**config.mk**
```make
export PLATFORM = asap7
export DESIGN_NAME = hazard_ctrl
export DESIGN_NICKNAME = d
export VERILOG_FILES = /design/src/rtl/hazard_ctrl.sv
export SDC_FILE = /design/constraint.sdc
export NUM_CORES = 1
export LEC_CHECK = 0
export ABC_AREA = 1
export BUFFER_PORTS_ARGS = -buffer_cell BUFx2_ASAP7_75t_R
export CAP_MARGIN = 20
export CORE_MARGIN = 1.5
export CORE_UTILIZATION = 53
export CORNER = TC
export DETAILED_ROUTE_END_ITERATION = 12
export GPL_ROUTABILITY_DRIVEN = 1
export MAX_ROUTING_LAYER = M5
export PLACE_DENSITY = 0.84
export SETUP_SLACK_MARGIN = 30.0
export SLEW_MARGIN = 40
export SYNTH_ARGS = -nofsm -noshare
export SYNTH_HDL_FRONTEND = slang
export SYNTH_SLANG_ARGS = --single-unit
```
**constraint.sdc**
```tcl
# times in ps, capacitances in fF
create_clock -name clk -period 280 [get_ports clk]
set_input_delay 56 -clock clk [delete_from_list [all_inputs] [get_ports clk]]
set_output_delay 56 -clock clk [all_outputs]
set_load 3 [all_outputs]
```
**src/rtl/hazard_ctrl.sv**
```systemverilog
`timescale 1ns/1ps
// Pipeline hazard controller: load-use stall, branch flush, operand/flag forwarding
// selects and saturating stall/flush event counters for a 5-stage core.
module hazard_ctrl (
  input  logic        clk,
  input  logic        reset,
  input  logic        id_valid,
  input  logic [4:0]  id_Rn,
  input  logic [4:0]  id_Rm,
  input  logic [4:0]  id_Rd,
  input  logic        id_useRn,
  input  logic        id_useRm,
  input  logic        id_RegWrite,
  input  logic        id_memRead,
  input  logic        id_setFlag,
  input  logic        id_flagBr,
  input  logic        ex_BrTaken,
  output logic        stall,
  output logic        flush,
  output logic [1:0]  fwdA,
  output logic [1:0]  fwdB,
  output logic        flagFwd,
  output logic [15:0] stall_cnt,
  output logic [15:0] flush_cnt
);

  typedef struct packed {
    logic       vld;
    logic [4:0] rd;
    logic       regwrite;
    logic       memread;
    logic       setflag;
  } stage_t;

  localparam logic [4:0] XZR = 5'd31;

  stage_t ex_p0, mem_p1, wb_p2;
  stage_t ex_nxt;
  logic   load_use;

  function automatic logic hit(input stage_t s, input logic [4:0] src);
    return s.vld && s.regwrite && (s.rd == src) && (src != XZR);
  endfunction

  // Youngest writer wins: EX, then MEM, then WB.
  function automatic logic [1:0] fwd_sel(input logic used, input logic [4:0] src,
                                         input stage_t ex, input stage_t mem,
                                         input stage_t wb);
    if (!used)         return 2'b00;
    if (hit(ex, src))  return 2'b01;
    if (hit(mem, src)) return 2'b10;
    if (hit(wb, src))  return 2'b11;
    return 2'b00;
  endfunction

  function automatic logic [15:0] sat_inc(input logic [15:0] c, input logic en);
    return (en && (c != 16'hFFFF)) ? c + 16'd1 : c;
  endfunction

  always_comb begin
    load_use = id_valid && ex_p0.vld && ex_p0.memread &&
               ((id_useRn && hit(ex_p0, id_Rn)) || (id_useRm && hit(ex_p0, id_Rm)));
    flush    = ex_BrTaken;
    stall    = load_use && !ex_BrTaken;
    fwdA     = fwd_sel(id_useRn, id_Rn, ex_p0, mem_p1, wb_p2);
    fwdB     = fwd_sel(id_useRm, id_Rm, ex_p0, mem_p1, wb_p2);
    flagFwd  = id_valid && id_flagBr && ex_p0.vld && ex_p0.setflag;

    ex_nxt = '0;
    if (!stall && !flush && id_valid) begin
      ex_nxt.vld      = 1'b1;
      ex_nxt.rd       = id_Rd;
      ex_nxt.regwrite = id_RegWrite;
      ex_nxt.memread  = id_memRead;
      ex_nxt.setflag  = id_setFlag;
    end
  end

  // ID -> EX (p0) -> MEM (p1) -> WB (p2)
  always_ff @(posedge clk or negedge reset) begin
    if (!reset) begin
      ex_p0     <= '0;
      mem_p1    <= '0;
      wb_p2     <= '0;
      stall_cnt <= '0;
      flush_cnt <= '0;
    end else begin
      ex_p0     <= ex_nxt;
      mem_p1    <= ex_p0;
      wb_p2     <= mem_p1;
      stall_cnt <= sat_inc(stall_cnt, stall);
      flush_cnt <= sat_inc(flush_cnt, flush);
    end
  end

endmodule

```
**asap7_excerpts/config.mk**
```make
# Some lines of asap7/config.mk
# The design's config.mk overrides what is set with ?=.
export DONT_USE_CELLS          = *x1p*_ASAP7* *xp*_ASAP7*
export DONT_USE_CELLS          += SDF* ICG*
export MIN_ROUTING_LAYER       ?= M2
export MIN_CLK_ROUTING_LAYER   ?= M4
export MAX_ROUTING_LAYER       ?= M7
```
**asap7_excerpts/tech.lef**
```lef
# Some lines of asap7/lef/asap7_tech_1x_201209.lef
LAYER M2
  TYPE ROUTING ;
  DIRECTION HORIZONTAL ;
  WIDTH 0.018 ;
  PITCH 0.045 0.036 ;
END M2
LAYER M3
  TYPE ROUTING ;
  DIRECTION VERTICAL ;
  PITCH 0.036 ;
  WIDTH 0.018 ;
END M3
LAYER M4
  TYPE ROUTING ;
  DIRECTION HORIZONTAL ;
  PITCH 0.048 ;
  WIDTH 0.024 ;
END M4
LAYER M5
  TYPE ROUTING ;
  DIRECTION VERTICAL ;
  PITCH 0.048 ;
  WIDTH 0.024 ;
END M5
LAYER M6
  TYPE ROUTING ;
  DIRECTION HORIZONTAL ;
  PITCH 0.064 ;
  WIDTH 0.032 ;
END M6
LAYER M7
  TYPE ROUTING ;
  DIRECTION VERTICAL ;
  PITCH 0.064 ;
  WIDTH 0.032 ;
  TYPE ROUTING ;
  DIRECTION VERTICAL ;
END M7
# Some lines of asap7/lef/asap7sc7p5t_28_R_1x_220121a.lef
SITE asap7sc7p5t
  CLASS CORE ;
  SIZE 0.054 BY 0.270 ;
END asap7sc7p5t
```
**asap7_excerpts/setRC.tcl**
```tcl
# Some lines of asap7/setRC.tcl
# kohm/um and fF/um, for estimates until the routed wires are extracted.
set_layer_rc -layer M2 -resistance 4.62311E-02 -capacitance 1.84542E-01
set_layer_rc -layer M3 -resistance 3.63251E-02 -capacitance 1.53955E-01
set_layer_rc -layer M4 -resistance 2.03083E-02 -capacitance 1.89434E-01
set_layer_rc -layer M5 -resistance 1.93005E-02 -capacitance 1.71593E-01
set_layer_rc -layer M6 -resistance 1.18619E-02 -capacitance 1.76146E-01
set_layer_rc -layer M7 -resistance 1.25311E-02 -capacitance 1.47030E-01
set_wire_rc -signal -resistance 3.23151E-02 -capacitance 1.73323E-01
set_wire_rc -clock -resistance 5.13971E-02 -capacitance 1.44549E-01
```
**asap7_excerpts/cells.lib**
```liberty
/* Parts of the Liberty data used for synthesis and timing (excerpt, values as in the source). It
   holds, for a selection of cell families, the type with the most total area after synthesis of run
   1. Some cells of the worst setup path after synthesis of run 1 are included. Delay tables are
   given for some arcs of that path. The other tables are samples, cut to their first index points.
   All files have the units and conditions of the first. Everything else is left out. */
/* asap7/lib/NLDM/asap7sc7p5t_OA_RVT_TT_nldm_211120.lib.gz */
library (asap7sc7p5t_OA_RVT_TT_nldm_211120) {
  delay_model : table_lookup;
  capacitive_load_unit (1,ff);
  leakage_power_unit : "1pW";
  time_unit : "1ps";
  voltage_unit : "1V";
  nom_temperature : 25;
  nom_voltage : 0.7;
  operating_conditions (PVT_0P7V_25C) {
    process : 1;
    temperature : 25;
    voltage : 0.7;
  }
  lu_table_template (delay_template_7x7_x1) {
    variable_1 : input_net_transition;
    variable_2 : total_output_net_capacitance;
  }
  cell (OAI21x1_ASAP7_75t_R) {
    area : 0.11664;
    leakage_power () {
      value : 140.085;
    }
    pin (Y) {
      direction : output;
      function : "(!A1 * !A2) + (!B)";
      max_capacitance : 46.08;
      timing () {
        related_pin : "A1";
        timing_sense : negative_unate;
        timing_type : combinational;
        cell_rise (delay_template_7x7_x1) {
          index_1 ("5, 10, 20, 40, 80, 160, 320");
          index_2 ("0.72, 1.44, 2.88, 5.76, 11.52, 23.04, 46.08");
          values ( \
            "10.3316, 13.1814, 18.8372, 30.0249, 52.3277, 96.8692, 185.869", \
            "11.8486, 14.727, 20.4185, 31.5702, 53.9106, 98.4307, 187.404", \
            "14.9952, 18.023, 23.7343, 34.8714, 57.1136, 101.681, 190.586", \
            "19.4931, 23.4895, 30.292, 41.7025, 63.7443, 108.134, 197.146", \
            "25.6414, 30.8957, 39.9554, 54.438, 77.4349, 121.961, 210.727", \
            "34.0132, 41.0289, 53.0984, 72.1754, 102.44, 149.52, 238.686", \
            "46.4748, 55.475, 71.1027, 96.6761, 136.315, 198.535, 293.891" \
          );
        }
      }
    }
    pin (A1) {
      direction : input;
      capacitance : 1.1124;
    }
    pin (A2) {
      direction : input;
      capacitance : 0.952497;
    }
    pin (B) {
      direction : input;
      capacitance : 1.25069;
    }
  }
}
/* asap7/lib/NLDM/asap7sc7p5t_SEQ_RVT_TT_nldm_220123.lib */
library (asap7sc7p5t_SEQ_RVT_TT_nldm_220123) {
  lu_table_template (delay_template_7x7) {
    variable_1 : input_net_transition;
    variable_2 : total_output_net_capacitance;
  }
  power_lut_template (passive_power_template_7x1) {
    variable_1 : input_transition_time;
  }
  cell (DFFASRHQNx1_ASAP7_75t_R) {
    area : 0.37908;
    leakage_power () {
      value : 288.555;
    }
    pin (QN) {
      direction : output;
      function : "IQN";
      max_capacitance : 46.08;
      timing () {
        related_pin : "CLK";
        timing_sense : non_unate;
        timing_type : rising_edge;
        cell_rise (delay_template_7x7) {
          index_1 ("5, 10, 20, 40, 80, 160, 320");
          index_2 ("0.72, 1.44, 2.88, 5.76, 11.52, 23.04, 46.08");
          values ( \
            "51.286, 56.4726, 65.0016, 79.1087, 103.387, 149.391, 240.437", \
            "53.0107, 58.1956, 66.7304, 80.8384, 105.117, 151.12, 242.151", \
            "56.3661, 61.5683, 70.0939, 84.197, 108.496, 154.343, 245.679", \
            "61.9452, 67.1315, 75.668, 89.7751, 114.05, 160.054, 251.087", \
            "69.8395, 75.034, 83.5705, 97.6775, 121.97, 167.944, 259.157", \
            "80.5917, 85.7686, 94.3048, 108.414, 132.658, 178.637, 269.669", \
            "94.6007, 99.7828, 108.309, 122.414, 146.703, 192.672, 283.54" \
          );
        }
      }
    }
    pin (CLK) {
      direction : input;
      capacitance : 0.462899;
      internal_power () {
        when : "(!D * !RESETN * !SETN * !QN)";
        rise_power (passive_power_template_7x1) {
          index_1 ("5, 10");
          values ( \
            "0.267014, 0.264108" \
          );
        }
      }
    }
    pin (D) {
      direction : input;
      capacitance : 0.561679;
    }
    pin (RESETN) {
      direction : input;
      capacitance : 0.73979;
    }
    pin (SETN) {
      direction : input;
      capacitance : 1.07945;
    }
    ff (IQN,IQNN) {
      clear : "!SETN";
      clocked_on : "CLK";
      next_state : "!D";
      preset : "!RESETN";
    }
  }
}
/* asap7/lib/NLDM/asap7sc7p5t_SIMPLE_RVT_TT_nldm_211120.lib.gz */
library (asap7sc7p5t_SIMPLE_RVT_TT_nldm_211120) {
  lu_table_template (delay_template_7x7_x1) {
    variable_1 : input_net_transition;
    variable_2 : total_output_net_capacitance;
  }
  cell (NAND2x1_ASAP7_75t_R) {
    area : 0.08748;
    leakage_power () {
      value : 91.2355;
    }
    pin (Y) {
      direction : output;
      function : "(!A) + (!B)";
      max_capacitance : 46.08;
    }
    pin (A) {
      direction : input;
      capacitance : 0.990183;
    }
    pin (B) {
      direction : input;
      capacitance : 0.990331;
    }
  }
  cell (NOR2x2_ASAP7_75t_R) {
    area : 0.1458;
    pin (Y) {
      direction : output;
      function : "(!A * !B)";
      max_capacitance : 92.16;
      timing () {
        related_pin : "B";
        timing_sense : negative_unate;
        timing_type : combinational;
        cell_fall (delay_template_7x7_x1) {
          index_1 ("5, 10, 20, 40, 80, 160, 320");
          index_2 ("1.44, 2.88, 5.76, 11.52, 23.04, 46.08, 92.16");
          values ( \
            "7.57852, 10.0167, 14.8267, 24.2517, 43.0262, 80.4816, 155.398", \
            "9.17407, 11.6296, 16.5004, 25.9813, 44.7766, 82.1907, 157.094", \
            "11.8038, 14.945, 20.0166, 29.4381, 48.2054, 85.619, 160.568", \
            "15.4181, 19.7415, 26.3428, 36.6075, 55.2911, 92.6431, 167.442", \
            "20.3562, 26.1443, 35.2838, 48.8873, 69.9344, 107.437, 181.927", \
            "27.1927, 35.0518, 47.4939, 66.1956, 94.2054, 136.107, 210.979", \
            "36.7279, 47.3142, 63.9741, 89.743, 127.333, 184.934, 269.099" \
          );
        }
      }
    }
    pin (A) {
      direction : input;
      capacitance : 1.93079;
    }
    pin (B) {
      direction : input;
      capacitance : 2.05083;
    }
  }
  cell (XOR2x2_ASAP7_75t_R) {
    area : 0.16038;
    leakage_power () {
      value : 239.295;
    }
    pin (Y) {
      direction : output;
      function : "(A * !B) + (!A * B)";
      max_capacitance : 92.16;
    }
    pin (A) {
      direction : input;
      capacitance : 0.920837;
    }
    pin (B) {
      direction : input;
      capacitance : 0.972031;
    }
  }
}
```
== Word-level counts from Yosys, hierarchy flattened ==
Index checks and enable logic that the tools add are counted.
Cells by class
  add/subtract/negate cells: 2
  equality and inequality tests: 10
  multiplexer cells: 35
  reduce and logical (&&, ||, !) cells: 31
Operators with widths (number)
  $add 16x1->16 const B: 2
  $mux 2: 16
  $ne 16x16->1 const B: 2
  $eq 5x5->1: 6
  $logic_and 1x1->1: 28
  $mux 1: 18
  $ne 5x5->1 const B: 2
  $mux 9: 1
  $logic_not 1->1: 2
  $logic_or 1x1->1: 1
Word-level totals
  flip-flop bits (word level): 55
  bits of input ports: 25
  output and inout bits: 39
  word-level logic and storage cells: 91

== Logic depth before layout (Yosys ltp) ==
Gate-level depths: netlist of run 1.
  depth after elaboration: 14
  mapped depth: 10
  mapped depth without buffers: 9

== Worst setup path after synthesis of run 1 ==
No wires, ideal clock.
  path kind: reg-to-reg
  start point: reg stall_cnt[0]
  end point: reg stall_cnt[11]
  library setup time: 28.2 ps
  arrival: 276.0 ps
  required time: 251.8 ps
  setup slack: -24.2 ps
  stages on the path, launching flop included: 9
  path buffers: 0
  period minus slack after synthesis: 304.2 ps
  cells stage by stage: DFFASRHQNx1 NOR2x2 NAND3x2 NOR3x2 NAND3x2 NOR2x2 NAND2x2 NAND2x2 OAI21x1
Between the ends
  cells in the longest elaborated chain, start to end: 2
  elaborated cells between the ends (all ways): 3
  those cells by class: 1 x add/sub; 1 x eq/ne; 1 x reduce/logical
Ends and longest elaborated chain
  start, declared: RTL line 23  | output logic [15:0] stall_cnt,
  start signal, assigned: RTL line 91  | stall_cnt <= sat_inc(stall_cnt, stall);
  branches (longest 2 deep; another with $add 16x1->16)
Several ways; the timed one is not identified.
A chain may end at the register's enable or synchronous reset.

== Worst setup path in the final report of run 1 ==
  start point: reg mem_p1[4] in the netlist's numbering
  end point: out fwdA[1]
Between the ends
  cells in the longest elaborated chain, start to end: 9
  elaborated cells between the ends (all ways): 12
  those cells by class: 1 x eq/ne; 9 x mux; 2 x reduce/logical
Ends and longest elaborated chain
  start, declared: RTL line 37  | stage_t ex_p0, mem_p1, wb_p2;
  start signal, assigned: RTL line 89  | mem_p1 <= ex_p0;
  $eq 5x5->1 *: RTL line 42  | return s.vld && s.regwrite && (s.rd == src) && (src != XZR);
  $logic_and 1x1->1 * (2 in a row): RTL line 42
  $mux 2 / $mux 1 (equally long branches): RTL line 51  | if (hit(mem, src)) return 2'b10;
  $mux 2 / $mux 1 (equally long branches): RTL line 52, 51
  $mux 2 / $mux 1 (equally long branches): RTL line 53, 50
  $mux 2 *: RTL line 52  | if (hit(wb, src)) return 2'b11;
  $mux 2 *: RTL line 51
  $mux 2 *: RTL line 50  | if (hit(ex, src)) return 2'b01;
  end, declared: RTL line 20  | output logic [1:0] fwdA,
Every way passes the cells marked *; elsewhere a longest branch is shown, timed or not. The select of a mux whose other input is x is not followed.

== Cells and area after synthesis of run 1, for the excerpt's cell types ==
Cells by type
  DFFASRHQNx1: number 55, area of all instances 20.849 µm²
  XOR2x2: number 49, area of all instances 7.859 µm²
  NAND2x1: number 49, area of all instances 4.287 µm²
  OAI21x1: number 28, area of all instances 3.266 µm²
  NOR2x2: number 7, area of all instances 1.021 µm²
  types not in the excerpt (27): number 190, area of all instances 18.181 µm²
  total: number 378, area of all instances 55.462 µm²

== Worst setup path after synthesis of run 1, arc by arc ==
No wires, ideal clock.
Launch
  path kind: reg-to-reg
  clock arrival at the launching flip-flop: 0.0 ps
Arc by arc
  DFFASRHQNx1: timing arc CLK -> QN, transitions rise -> rise, slew at the input 0.0 ps, fanout 5, output load 6.16 fF, arc delay 79.1 ps, arrival at the output 79.1 ps
  NOR2x2: timing arc A -> Y, transitions rise -> fall, slew at the input 66.5 ps, fanout 2, output load 3.56 fF, arc delay 28.6 ps, arrival at the output 107.7 ps
  NAND3x2: timing arc A -> Y, transitions fall -> rise, slew at the input 29.9 ps, fanout 2, output load 3.50 fF, arc delay 22.8 ps, arrival at the output 130.5 ps
  NOR3x2: timing arc A -> Y, transitions rise -> fall, slew at the input 32.1 ps, fanout 4, output load 5.14 fF, arc delay 24.1 ps, arrival at the output 154.5 ps
  NAND3x2: timing arc A -> Y, transitions fall -> rise, slew at the input 32.0 ps, fanout 5, output load 6.18 fF, arc delay 29.6 ps, arrival at the output 184.2 ps
  NOR2x2: timing arc B -> Y, transitions rise -> fall, slew at the input 43.2 ps, fanout 2, output load 2.61 fF, arc delay 19.4 ps, arrival at the output 203.6 ps
  NAND2x2: timing arc B -> Y, transitions fall -> rise, slew at the input 20.0 ps, fanout 7, output load 7.82 fF, arc delay 26.9 ps, arrival at the output 230.5 ps
  NAND2x2: timing arc B -> Y, transitions rise -> fall, slew at the input 47.0 ps, fanout 7, output load 7.68 fF, arc delay 27.9 ps, arrival at the output 258.4 ps
  OAI21x1: timing arc A1 -> Y, transitions fall -> rise, slew at the input 34.9 ps, fanout 1, output load 0.56 fF, arc delay 17.5 ps, arrival at the output 276.0 ps
End of the path
  arrival: 276.0 ps
  required time: 251.8 ps
  setup slack: -24.2 ps

==> qor_table.md, run 1 <==
| Stage | Item | Reported |
|:---|:---|:---|
| routing | DR vias | 4158 |
| critical path | WP data arrival | 301 ps |
| sta | Post-route setup slack | -77.0 ps |
| critical path | Start-to-end type of the worst setup path | register to output port |
| sta | Post-route clock period utilization | 128% |
| routing | Initial DRT Pass Iterations | 4 |
| finish | Total of fill cells in the finished design | 455 |
| synth | Share of the synthesized area in the top cell type | 37.6% |
| routing | Final wirelength | 1200 um |
| synth | Synthesized area per cell | 0.147 um^2 |
| sta | Slew @ Worst Pin | 137 ps |
| sta | Remaining max-slew budget at the tightest pin | 57.2% |
| synth | Post-synth cell types | 32 |
| global route | First-pass GRT wire length | 1820 um |
| clocking | Number of buffers inserted during clock tree synthesis | 5 |
| global route | Maximum number of pins on one net before global-route repair | 56 |
| floorplan | IO Pins | 64 |
| clocking | Clock Sink Count | 55 |
| synth | #FFs+latches synth | 55 |
| floorplan | Overall die width | 13.2 um |
| global route | Vias in the first global route | 3885 |
| run status | Violated checks | negative setup slack |
| sta | Maximum clock skew at final layout | 8.28 ps |
| place | Routability Congestion | 0.609 |
| clocking | Clk slew on worst S/H paths | 52 ps |
| critical path | Crit-path max FO | 2 |
| floorplan | Rows | 37 |
| routing | Vias per inst | 5.99 |
| floorplan | Die boundary height | 13.2 um |
| finish | Total area of multi-input combinational cells | 31.4 um^2 |
| finish | Diodes inserted | 0 |
| flow run | Max-cap violations | 0 |
| floorplan | Die Footprint | 175 um^2 |
| pwr | Largest vdd supply drop | 4260 uV |
| min path | Hold WC Path Type | input pin to register |
| finish | Leading cell type in the layout, fill and taps excluded | BUFx3_ASAP7_75t_R |
| synth | Portion of the post-synthesis area used by sequential elements | 37.6% |
| pwr | Overall power after layout | 0.592 mW |
| global route | Total GRT Usage | 10.2% |
| routing | Violation count after the first detailed-route iteration | 117 |
| critical path | R2r worst-path depth | 12 |
| synth | Synthesized instance count | 378 |
| synth | Post-synth design cell area | 55.5 um^2 |
| critical path | Crit path launch type | register |
| finish | Area overhead of the layout relative to synthesis | 40.6% |
| clocking | CTS Buffer Depth | 2 |
| sta | Number of hold violations in the final report | 0 |
| synth | Main area contributors after synthesis | DFFASRHQNx1_ASAP7_75t_R 38%, XOR2x2_ASAP7_75t_R 14%, NAND2x1_ASAP7_75t_R 7.7% |
| sta | Setup repair after global routing missed its margin | yes |
| routing | Routed length per placed instance | 1.73 um |
| sta | Number of slew-limit violations in the final report | 0 |
| min path | Worst Hold Depth | 2 |
| finish | Most frequent cells in the layout | 107 x BUFx3_ASAP7_75t_R, 58 x BUFx2_ASAP7_75t_R, 55 x DFFASRHQNx1_ASAP7_75t_R, 55 x TIEHIx1_ASAP7_75t_R, 49 x XOR2x2_ASAP7_75t_R |
| sta | Final setup violation count | 29 |
| clocking | Later-pin clock latency in the skew report | 62 ps |
| finish | Ratio of cells with drive above 1 in the final layout | 50.3% |
| critical path | Capturing element type of the critical path | output port |
| place | Input/output buffers | 63 |
| pwr | Static power due to leakage | 74.2 nW |
| routing | Final ANT Viol Nets | 0 |
| critical path | Required time at the endpoint of the critical path | 224 ps |
| global route | Global route total overflow | 0 |
| clocking | TritonCTS clock tree | built |
| sta | Smallest hold slack | 3.54 ps |
| floorplan | Initial Utilization | 54.4% |
| finish | Core Util, Final | 76.5% |
| pwr | Total power per unit cell area | 7590 nW/um^2 |
| critical path | Register-to-Register Setup Slack | -34 ps |
| routing | DRC errors left | 0 |
| finish | Net total in the final layout | 644 |
| place | Placed wire-length estimate after detailed placement | 872 um |
| synth | Total of warnings raised by yosys | 1 |
| synth | Top cell type by total area after synthesis | DFFASRHQNx1_ASAP7_75t_R |
| clocking | Root cell of the clock tree | BUFx2_ASAP7_75t_R |
| clocking | H-tree levels | 2 |
| run status | Outcome | finished with violations |
| sta | Post-layout min period | 357 ps |
| finish | Reg area | 20.8 um^2 |
| floorplan | Core area | 102 um^2 |
| sta | F_max | 2.80 GHz |
## Yosys cell counts
cell / count
AND4x1_ASAP7_75t_R: 13
NAND3x2_ASAP7_75t_R: 5
AND5x1_ASAP7_75t_R: 2
XNOR2x2_ASAP7_75t_R: 3
INVx4_ASAP7_75t_R: 1
NAND3x1_ASAP7_75t_R: 10
BUFx6f_ASAP7_75t_R: 2
NOR2x1_ASAP7_75t_R: 32
OA21x2_ASAP7_75t_R: 3
NOR3x1_ASAP7_75t_R: 11
OA211x2_ASAP7_75t_R: 1
AND2x2_ASAP7_75t_R: 2
NOR3x2_ASAP7_75t_R: 1
OAI21x1_ASAP7_75t_R: 28
INVx1_ASAP7_75t_R: 55
TIEHIx1_ASAP7_75t_R: 1
DFFASRHQNx1_ASAP7_75t_R: 55
OR3x1_ASAP7_75t_R: 2
AOI211x1_ASAP7_75t_R: 1
OR2x2_ASAP7_75t_R: 3
NOR2x2_ASAP7_75t_R: 7
INVx2_ASAP7_75t_R: 8
BUFx2_ASAP7_75t_R: 5
AND3x1_ASAP7_75t_R: 7
OAI22x1_ASAP7_75t_R: 1
NAND2x2_ASAP7_75t_R: 5
XOR2x2_ASAP7_75t_R: 49
NAND2x1_ASAP7_75t_R: 49
OR4x2_ASAP7_75t_R: 1
XOR2x1_ASAP7_75t_R: 1
AO21x1_ASAP7_75t_R: 2
AOI21x1_ASAP7_75t_R: 12
## sequential cells by signal (all words and copies together) (netlist names)
signal	cells
wb_p2	7
ex_p0	9
flush_cnt	16
mem_p1	7
stall_cnt	16
## worst paths after layout
check	startpoint	to
min in group asynchronous	reset	stall_cnt[2]
setup reg to reg	ex_p0[4]	stall_cnt[7]
hold / removal	id_Rd[0]	ex_p0[3]
max in group asynchronous	reset	mem_p1[3]
hold reg to reg	mem_p1[8]	wb_p2[8]
setup / recovery	mem_p1[4]	fwdA[1]
## cell families (layout without fill, tap and decap cells)
logic type | after synthesis | in the layout | share of synthesized area [%]
DFF | 55 | 55 | 37.6
AOI/OAI and AO/OA | 48 | 48 | 10.1
buffers and inverters | 71 | 259 | 6.52
and+or+nand+nor | 150 | 150 | 30.4
other | 1 | 55 | 0.0789
xor gates and xnor gates | 53 | 53 | 15.4
## area by class of cell
class / count / share of cell area, %
multi-input cells: 251 / 40.3
flip-flops and latches: 55 / 26.7
repair buffers: 186 / 21.9
inverters: 64 / 4.30
tie cells: 55 / 3.09
well taps: 74 / 2.77
clock buffers: 6 / 0.561
clock inverters: 2 / 0.262
repair inverters: 1 / 0.112
## timing repair
item / CTS / global route
hold endpoints to repair: 0 / 13
gates resized for setup: 57 / 18
pin swaps: 32 / 17
cloned: 1 / 0
setup endpoints to repair: 62 / 71
setup buffers: 30 / 26
hold buffers: 0 / 8
## report_power, final
group	switching, mW	internal (mW)
clock	0.0785	0.0264
combinational	0.136	0.137
sequential	0.0226	0.191
## metrics by stage
step	instance area, um^2	worst slack [ps]	std cells	TNS [ps]
2_1_floorplan	58.2	-19.7	432	-238
3_3_place_gp	69.9	-20.8	621	-156
3_5_place_dp	69.9	-25.8	621	-240
4_1_cts	74.7	-76.5	660	-872
5_1_grt	78.0	-85.1	694	-1175
6_report	78.0	-77.0	694	-853
## critical path, cell delays in order (launching register included)
cell and delay [ps]:
DFFASRHQNx1_ASAP7_75t_R 76, XOR2x2_ASAP7_75t_R 40, NAND2x1_ASAP7_75t_R 9, OR3x1_ASAP7_75t_R 27
INVx1_ASAP7_75t_R 12, NAND2x1_ASAP7_75t_R 14, NAND2x1_ASAP7_75t_R 17, AND3x4_ASAP7_75t_R 28
BUFx6f_ASAP7_75t_R 17
## routing by layer
| layer | vias to the layer above | wire length, um | track usage, % |
|---|---|---|---|
| M3 | 227 | 636 | 17.1 |
| M5 | 0 | 42 | 2.13 |
| M4 | 44 | 89 | 1.85 |
| M6 | 0 | 0 | - |
| M2 | 2284 | 434 | 16.8 |
| M7 | - | 0 | - |
| M1 | 1603 | - | - |
Note: power is estimated with default switching activity, not from simulation.
==> inputs of run 2 (changes only) <==
Settings changed: TNS_END_PERCENT set to 20.
==> run 2 against run 1 <==
  * Combinational power decreased by 5%
  * Clock skew decreased by 1.4 ps
  * Non-clock buffer count decreased by 46
  * Wire length decreased by 11%
  * Design area decreased by 4.7%
  * The flow finishes with violations (negative hold slack, negative setup slack)
  * Sequential power about the same
  * Die area unchanged
  * Count of clock-buffer cells in the layout increased by 1
==> qor_table.md, run 2 (synthesized netlist as in run 1, its figures left out) <==
| Stage | Item | Reported | Delta |
|:---|:---|:---|:---|
| finish | Net total in the final layout | 597 | -7.3% |
| clocking | H-tree levels | 2 | unchanged |
| sta | Number of slew-limit violations in the final report | 0 | unchanged |
| critical path | Reg-to-reg endpoint | stall_cnt[7] |  |
| finish | Top flop regs | flush_cnt (16), stall_cnt (16), ex_p0 (9) |  |
| min path | Hold WC Path Type | input pin to asynchronous set/reset pin |  |
| critical path | WP buf/inv | 2 | unchanged |
| floorplan | Initial Utilization | 54.4% | unchanged |
| place | Routability Congestion | 0.573 | -6.0% |
| critical path | Critical Path Stages | 7 | -1 |
| finish | Core Util, Final | 72.9% | -3.6 points |
| floorplan | IO Pins | 64 | unchanged |
| routing | M3 routed wirelength | 552 um | -13% |
| sta | Remaining max-slew budget at the tightest pin | 62.2% | +5.0 points |
| critical path | Worst path max stage delay | 76 ps | about the same |
| clocking | Clock Sink Count | 55 | unchanged |
| flow run | Max-cap violations | 0 | unchanged |
| critical path | Register-to-Register Setup Slack | -36 ps | -2 ps |
| routing | Final wirelength | 1080 um | -11% |
| clocking | TritonCTS clock tree | built |  |
| pwr | Total power per unit cell area | 7880 nW/um^2 | +3.9% |
| finish | Leading cell type in the layout, fill and taps excluded | BUFx3_ASAP7_75t_R |  |
| sta | Maximum clock skew at final layout | 6.85 ps | -1.44 ps |
| place | Input/output buffers | 63 | unchanged |
| clocking | Later-pin clock latency in the skew report | 61 ps | -2 ps |
| global route | Global route total overflow | 0 | unchanged |
| sta | Summed negative setup slack over all endpoints | -1092 ps | -239 ps |
| pwr | Static power due to leakage | 66.8 nW | -10% |
| floorplan | Overall die width | 13.2 um | unchanged |
| sta | Final setup violation count | 30 | +3.4% |
| finish | Most frequent cells in the layout | 67 x BUFx3_ASAP7_75t_R, 55 x DFFASRHQNx1_ASAP7_75t_R, 55 x TIEHIx1_ASAP7_75t_R |  |
| run status | Violated checks | negative hold slack, negative setup slack |  |
| routing | Routed length per placed instance | 1.66 um | -4.1% |
| place | DP Cell Count | 624 | +0.48% |
| pwr | Internal power | 0.358 mW | +0.93% |
| critical path | CP Cell Sequence | BUFx3 > XOR2x2 > AND4x1 > NAND2x1 > NAND2x1 > AOI21x1 > BUFx3 |  |
| floorplan | Core area | 102 um^2 | unchanged |
| critical path | Start-to-end type of the worst setup path | register to output port |  |
| finish | Diodes inserted | 0 | unchanged |
| pwr | Relative contribution of combinational cells to total power | 44.1% | -2.1 points |
| routing | DRC errors left | 0 | unchanged |
| pwr | Largest vdd supply drop | 4480 uV | +5.1% |
| clocking | Number of buffers inserted during clock tree synthesis | 5 | unchanged |
| sta | Smallest hold slack | -0.256 ps | -3.80 ps |
| critical path | WP data arrival | 302 ps | about the same |
| global route | First-pass GRT wire length | 1770 um | -2.6% |
| global route | Vias in the first global route | 3738 | -3.8% |
| critical path | Crit path launch type | register |  |
| critical path | Slowest stage cell on the critical path | DFFASRHQNx1_ASAP7_75t_R |  |
| pwr | Flop pwr share | 36.5% | +0.4 points |
| clocking | CTS Buffer Depth | 2 | unchanged |
| sta | Post-layout min period | 358 ps | +0.943 ps |
| sta | Post-route setup slack | -77.9 ps | -0.943 ps |
| critical path | Capturing element type of the critical path | output port |  |
| sta | Setup repair after global routing missed its margin | yes |  |
| critical path | Startpoint of the most critical register-to-register path | ex_p0[4] |  |
| routing | Amount of wire on M4 after detailed routing | 68 um | -24% |
| global route | Maximum number of pins on one net before global-route repair | 32 | -43% |
| sta | Number of hold violations in the final report | 1 | +1 |
| clocking | Clk slew on worst S/H paths | 52 ps | about the same |
| clocking | Root cell of the clock tree | BUFx2_ASAP7_75t_R |  |
| routing | Violation count after the first detailed-route iteration | 55 | -53% |
| finish | Ratio of cells with drive above 1 in the final layout | 45.0% | -5.3 points |
| sta | F_max | 2.79 GHz | -0.26% |
| routing | DR vias | 3835 | -7.8% |
| critical path | R2r worst-path depth | 11 | -1 |
| routing | Wl on M2 | 418 um | -3.7% |
| critical path | Gate family responsible for the most delay along the worst path | flip-flops |  |
| pwr | Share of total power consumed by net switching | 39.0% | -1.2 points |
| floorplan | Die boundary height | 13.2 um | unchanged |
| critical path | Required time at the endpoint of the critical path | 224 ps | about the same |
| sta | Post-route clock period utilization | 128% | +0.34 points |
| routing | Initial DRT Pass Iterations | 3 | -1 |
| finish | Total of fill cells in the finished design | 481 | +5.7% |
| pwr | Clk pwr share | 19.4% | +1.7 points |
| sta | Slew @ Worst Pin | 121 ps | -16.0 ps |
| routing | Final ANT Viol Nets | 0 | unchanged |
| finish | Area overhead of the layout relative to synthesis | 34.0% |  |
| pwr | Switching power | 0.228 mW | -3.8% |
| routing | Vias per inst | 5.93 | -1.1% |
| place | Worst setup slack before clock tree synthesis | -19.4 ps | +6.42 ps |
| place | Placed wire-length estimate after detailed placement | 855 um | -1.9% |
| global route | Total GRT Usage | 9.76% | -0.43 points |
| run status | Outcome | finished with violations |  |
| floorplan | Die Footprint | 175 um^2 | unchanged |
| critical path | Crit-path max FO | 2 | unchanged |
| floorplan | Rows | 37 | unchanged |
| finish | Non-Filler Instances | 647 | -6.8% |
==> run 2: cell count changes in the layout (fill, tap and decap cells not counted), moves of 2 or more <==
cell,previous run,this run
BUFx3_ASAP7_75t_R,107,67
NAND2x2_ASAP7_75t_R,10,7
INVx2_ASAP7_75t_R,25,23
INVx4_ASAP7_75t_R,3,1
BUFx2_ASAP7_75t_R,58,47
NAND2x1_ASAP7_75t_R,44,47
BUFx6f_ASAP7_75t_R,26,32
INVx1_ASAP7_75t_R,34,38
==> run 2: cell type report <==
class                      count  area (um^2)  share of cell area, %
sequential                    55         20.8                   28.1
clock buffer                   7        0.642                  0.863
timing repair buffer         140         13.5                   18.2
clock inverter                 1       0.0875                  0.118
tie                           55         2.41                   3.24
multi-input combinational    251         31.4                   42.2
tap                           74         2.16                   2.90
inverter                      64         3.27                   4.40
==> run 2: layer usage <==
metal | vias to the layer above | global-route usage (%) | share of wire [%]
M6 | 0 | - | 0
M4 | 44 | 1.87 | 6.3
M1 | 1506 | - | -
M7 | - | - | 0
M3 | 184 | 15.5 | 51
M2 | 2101 | 17.2 | 39
M5 | 0 | 1.90 | 3.4
==> run 2: power by group through the flow <==
| stage | Sequential, mW | Combinational [mW] | Clock, mW |
|---|---|---|---|
| CTS | 0.214 | 0.255 | 0.114 |
| global route | 0.216 | 0.270 | 0.120 |
| floorplan | 0.222 | 0.157 | 0 |
| finish | 0.214 | 0.259 | 0.113 |
| global placement | 0.219 | 0.232 | 0 |
| detailed placement | 0.220 | 0.234 | 0 |
==> run 2: through the flow <==
stage	power, mW	instance area, um^2
floorplan	0.379	57.8
CTS	0.583	72.9
global route	0.606	74.3
finish	0.586	74.3
global placement	0.452	69.8
detailed placement	0.454	69.8
==> run 2: repair_timing <==
item                       4_1_cts  5_1_grt
hold buffers                     0        2
setup buffers                    9        4
hold endpoints to repair         0        2
pin swaps                       46       26
setup endpoints to repair       62       71
resized for setup               61       24
==> run 2: how the worst max path moves through the flow <==
stage / startpoint / to / slack, ps
floorplan: stall_cnt[0] / stall_cnt[11] / -20
global placement: id_Rn[1] / fwdA[1] / -15
detailed placement: id_Rn[3] / fwdA[1] / -19
CTS: ex_p0[4] / fwdB[1] / -83
global route: ex_p0[4] / fwdB[1] / -91
finish: mem_p1[4] / fwdB[0] / -78
==> inputs of run 3 (changes only) <==
Settings changed: CORE_UTILIZATION 53 to 63, PLACE_DENSITY 0.84 to 0.93.
Clock period 280 ps to 420 ps, I/O delays scaled along.
==> run 3 against run 2 <==
  * The run now ends clean
  * Combinational power shrank 47%
  * Total power shrank 40%
  * Die area shrank 12%
  * Flip-flop and latch count is the same
  * Via count shrank 7.2%
  * Clock power shrank 38%
  * Non-clock buffer count shrank 61
  * Design area shrank 11%
  * Critical path depth grew 1
  * Final cell count shrank 10%
  * Clock skew grew 0.48 ps
  * Worst setup slack gained 110 ps
  * Largest power group is now sequential cells
==> qor_table.md, run 3 (synthesized netlist as in run 1, its figures left out) <==
| Stage | Item | Reported | Delta |
|:---|:---|:---|:---|
| run status | Outcome | finished, final reports clean |  |
| place | Routability Congestion | 0.600 | +4.8% |
| critical path | Capturing element type of the critical path | output port |  |
| routing | Final ANT Viol Nets | 0 | unchanged |
| sta | Number of hold violations in the final report | 0 | -1 |
| critical path | Required time at the endpoint of the critical path | 336 ps | +112 ps |
| finish | Diodes inserted | 0 | unchanged |
| sta | F_max | 2.55 GHz |  |
| floorplan | Rows | 34 | -8.1% |
| clocking | Later-pin clock latency in the skew report | 61 ps | about the same |
| critical path | Crit path launch type | register |  |
| place | DP Cell Count | 557 | -11% |
| place | Worst setup slack before clock tree synthesis | 57.3 ps | +76.7 ps |
| finish | Core Util, Final | 77.4% | +4.5 points |
| routing | Routed length per placed instance | 1.78 um | +7.3% |
| sta | Final setup violation count | 0 | -100% |
| routing | Amount of wire on M4 after detailed routing | 82 um | +21% |
| global route | Maximum number of pins on one net before global-route repair | 56 | +75% |
| clocking | TritonCTS clock tree | built |  |
| critical path | Worst path max stage delay | 83 ps | +7 ps |
| clocking | Root cell of the clock tree | BUFx2_ASAP7_75t_R |  |
| sta | Slew @ Worst Pin | 128 ps | +7.48 ps |
| sta | Summed negative setup slack over all endpoints | 0 ps | +1092 ps |
| min path | Hold WC Path Type | input pin to asynchronous set/reset pin |  |
| finish | Area of all placed cells without fillers | 66.4 um^2 | -11% |
| clocking | H-tree levels | 2 | unchanged |
| global route | First-pass GRT wire length | 1700 um | -4.1% |
| clocking | Number of buffers inserted during clock tree synthesis | 5 | unchanged |
| critical path | WP data arrival | 308 ps | +6 ps |
| finish | Reg area | 20.8 um^2 | unchanged |
| critical path | Gate family responsible for the most delay along the worst path | simple AND/OR/NAND/NOR gates |  |
| routing | Wl on M2 | 364 um | -13% |
| floorplan | Initial Utilization | 64.7% | +10 points |
| finish | Net total in the final layout | 536 | -10% |
| sta | Smallest hold slack | 6.47 ps | +6.73 ps |
| clocking | Clk slew on worst S/H paths | 54 ps | +2 ps |
| place | Instance area after placement | 63.8 um^2 | -8.5% |
| critical path | Crit-path max FO | 3 | +1 |
| floorplan | Die boundary height | 12.4 um | -6.4% |
| flow run | Max-cap violations | 0 | unchanged |
| routing | Final wirelength | 1040 um | -3.8% |
| pwr | Overall power after layout | 0.353 mW | -40% |
| sta | Post-route setup slack | 28.4 ps | +106 ps |
| floorplan | Core area | 85.8 um^2 | -16% |
| sta | Remaining max-slew budget at the tightest pin | 59.9% | -2.3 points |
| finish | Total area of multi-input combinational cells | 31.0 um^2 | -1.2% |
| routing | DR vias | 3560 | -7.2% |
| routing | DRC errors left | 0 | unchanged |
| sta | Post-route clock period utilization | 93.2% |  |
| global route | Vias in the first global route | 3521 | -5.8% |
| routing | M3 routed wirelength | 531 um | -3.8% |
| critical path | CP Cell Sequence | XOR2x2 > NAND2x1 > OR3x1 > INVx1 > NAND2x1 > NAND2x1 > AND3x1 > BUFx3 |  |
| pwr | Total power per unit cell area | 5320 nW/um^2 | -32% |
| floorplan | IO Pins | 64 | unchanged |
| routing | Initial DRT Pass Iterations | 2 | -1 |
| place | Input/output buffers | 63 | unchanged |
| routing | Vias per inst | 6.14 | +3.6% |
| floorplan | Die Footprint | 153 um^2 | -12% |
| pwr | Largest vdd supply drop | 2420 uV | -46% |
| finish | Top flop regs | flush_cnt (16), stall_cnt (16), ex_p0 (9) |  |
| sta | Maximum clock skew at final layout | 7.33 ps | +0.481 ps |
| global route | Total GRT Usage | 11.0% | +1.2 points |
| finish | Total of fill cells in the finished design | 404 | -16% |
| sta | Number of slew-limit violations in the final report | 0 | unchanged |
| floorplan | Overall die width | 12.4 um | -6.4% |
| routing | Violation count after the first detailed-route iteration | 88 | +60% |
| finish | Non-Filler Instances | 580 | -10% |
| finish | Area overhead of the layout relative to synthesis | 19.7% |  |
| sta | Setup repair after global routing missed its margin | yes |  |
| clocking | CTS Buffer Depth | 2 | unchanged |
| sta | Post-layout min period | 392 ps |  |
| place | Placed wire-length estimate after detailed placement | 804 um | -6.0% |
| critical path | Cell occurring most often along the worst timing path | NAND2x1_ASAP7_75t_R |  |
| critical path | WP buf/inv | 2 | unchanged |
| critical path | Start-to-end type of the worst setup path | register to output port |  |
| global route | Global route total overflow | 0 | unchanged |
| finish | Leading cell type in the layout, fill and taps excluded | BUFx2_ASAP7_75t_R |  |
| finish | Ratio of cells with drive above 1 in the final layout | 35.0% | -10 points |
| finish | Most frequent cells in the layout | 66 x BUFx2_ASAP7_75t_R, 55 x DFFASRHQNx1_ASAP7_75t_R, 55 x TIEHIx1_ASAP7_75t_R |  |
| pwr | Static power due to leakage | 49.4 nW | -26% |
| critical path | Slowest stage cell on the critical path | DFFASRHQNx1_ASAP7_75t_R |  |
| clocking | Clock Sink Count | 55 | unchanged |
==> run 3: final cells by class <==
cell class	count	share of cell area (%)
clock buffers	5	0.549
clock inverters	3	0.439
inverters	64	4.50
multi-input cells	251	46.7
flip-flops and latches	55	31.4
well taps	68	2.99
tie cells	55	3.62
repair buffers	79	9.77
==> run 3: path summary, 6_finish.rpt <==
path / end / start / depth (start not counted) / slack [ps]
worst min register to register: wb_p2[8] / mem_p1[8] / 1 / 49
worst min-delay path: stall_cnt[3] / reset / 1 / 6
worst max-delay path: fwdA[1] / mem_p1[3] / 8 / 28
max in group asynchronous: flush_cnt[0] / reset / 3 / 320
worst max register to register: stall_cnt[0] / ex_p0[6] / 9 / 77
min in group clk: ex_p0[5] / id_Rd[2] / 2 / 29
==> run 3: layer usage <==
metal,up-vias,share of wire [%],GRT usage (%)
M7,-,0,-
M6,0,0,-
M5,0,5.4,2.67
M4,46,7.9,2.15
M3,192,51,17.5
M2,1937,35,18.8
M1,1385,-,-
==> run 3: repair_timing <==
item / 4_1_cts / 5_1_grt
pin swaps: 6 / 4
hold buffers: 0 / 0
setup buffers: 10 / 3
endpoints found under the setup margin: 3 / 5
gates resized for setup: 2 / 2
==> run 3: power breakdown <==
part	total (mW)	internal (mW)	switching, mW
registers	0.145	0.127	0.0176
logic	0.138	0.0606	0.0777
clock network	0.0703	0.0169	0.0534
==> run 3: worst register-to-register path: stages, from the launching register on <==
cell and delay (ps):
DFFASRHQNx1_ASAP7_75t_R 78, BUFx3_ASAP7_75t_R 28, XOR2x2_ASAP7_75t_R 36, NAND2x2_ASAP7_75t_R 11, NOR2x2_ASAP7_75t_R 16, NAND3x2_ASAP7_75t_R 17, BUFx3_ASAP7_75t_R 23, AOI21x1_ASAP7_75t_R 40
OAI21x1_ASAP7_75t_R 53, XOR2x1_ASAP7_75t_R 23
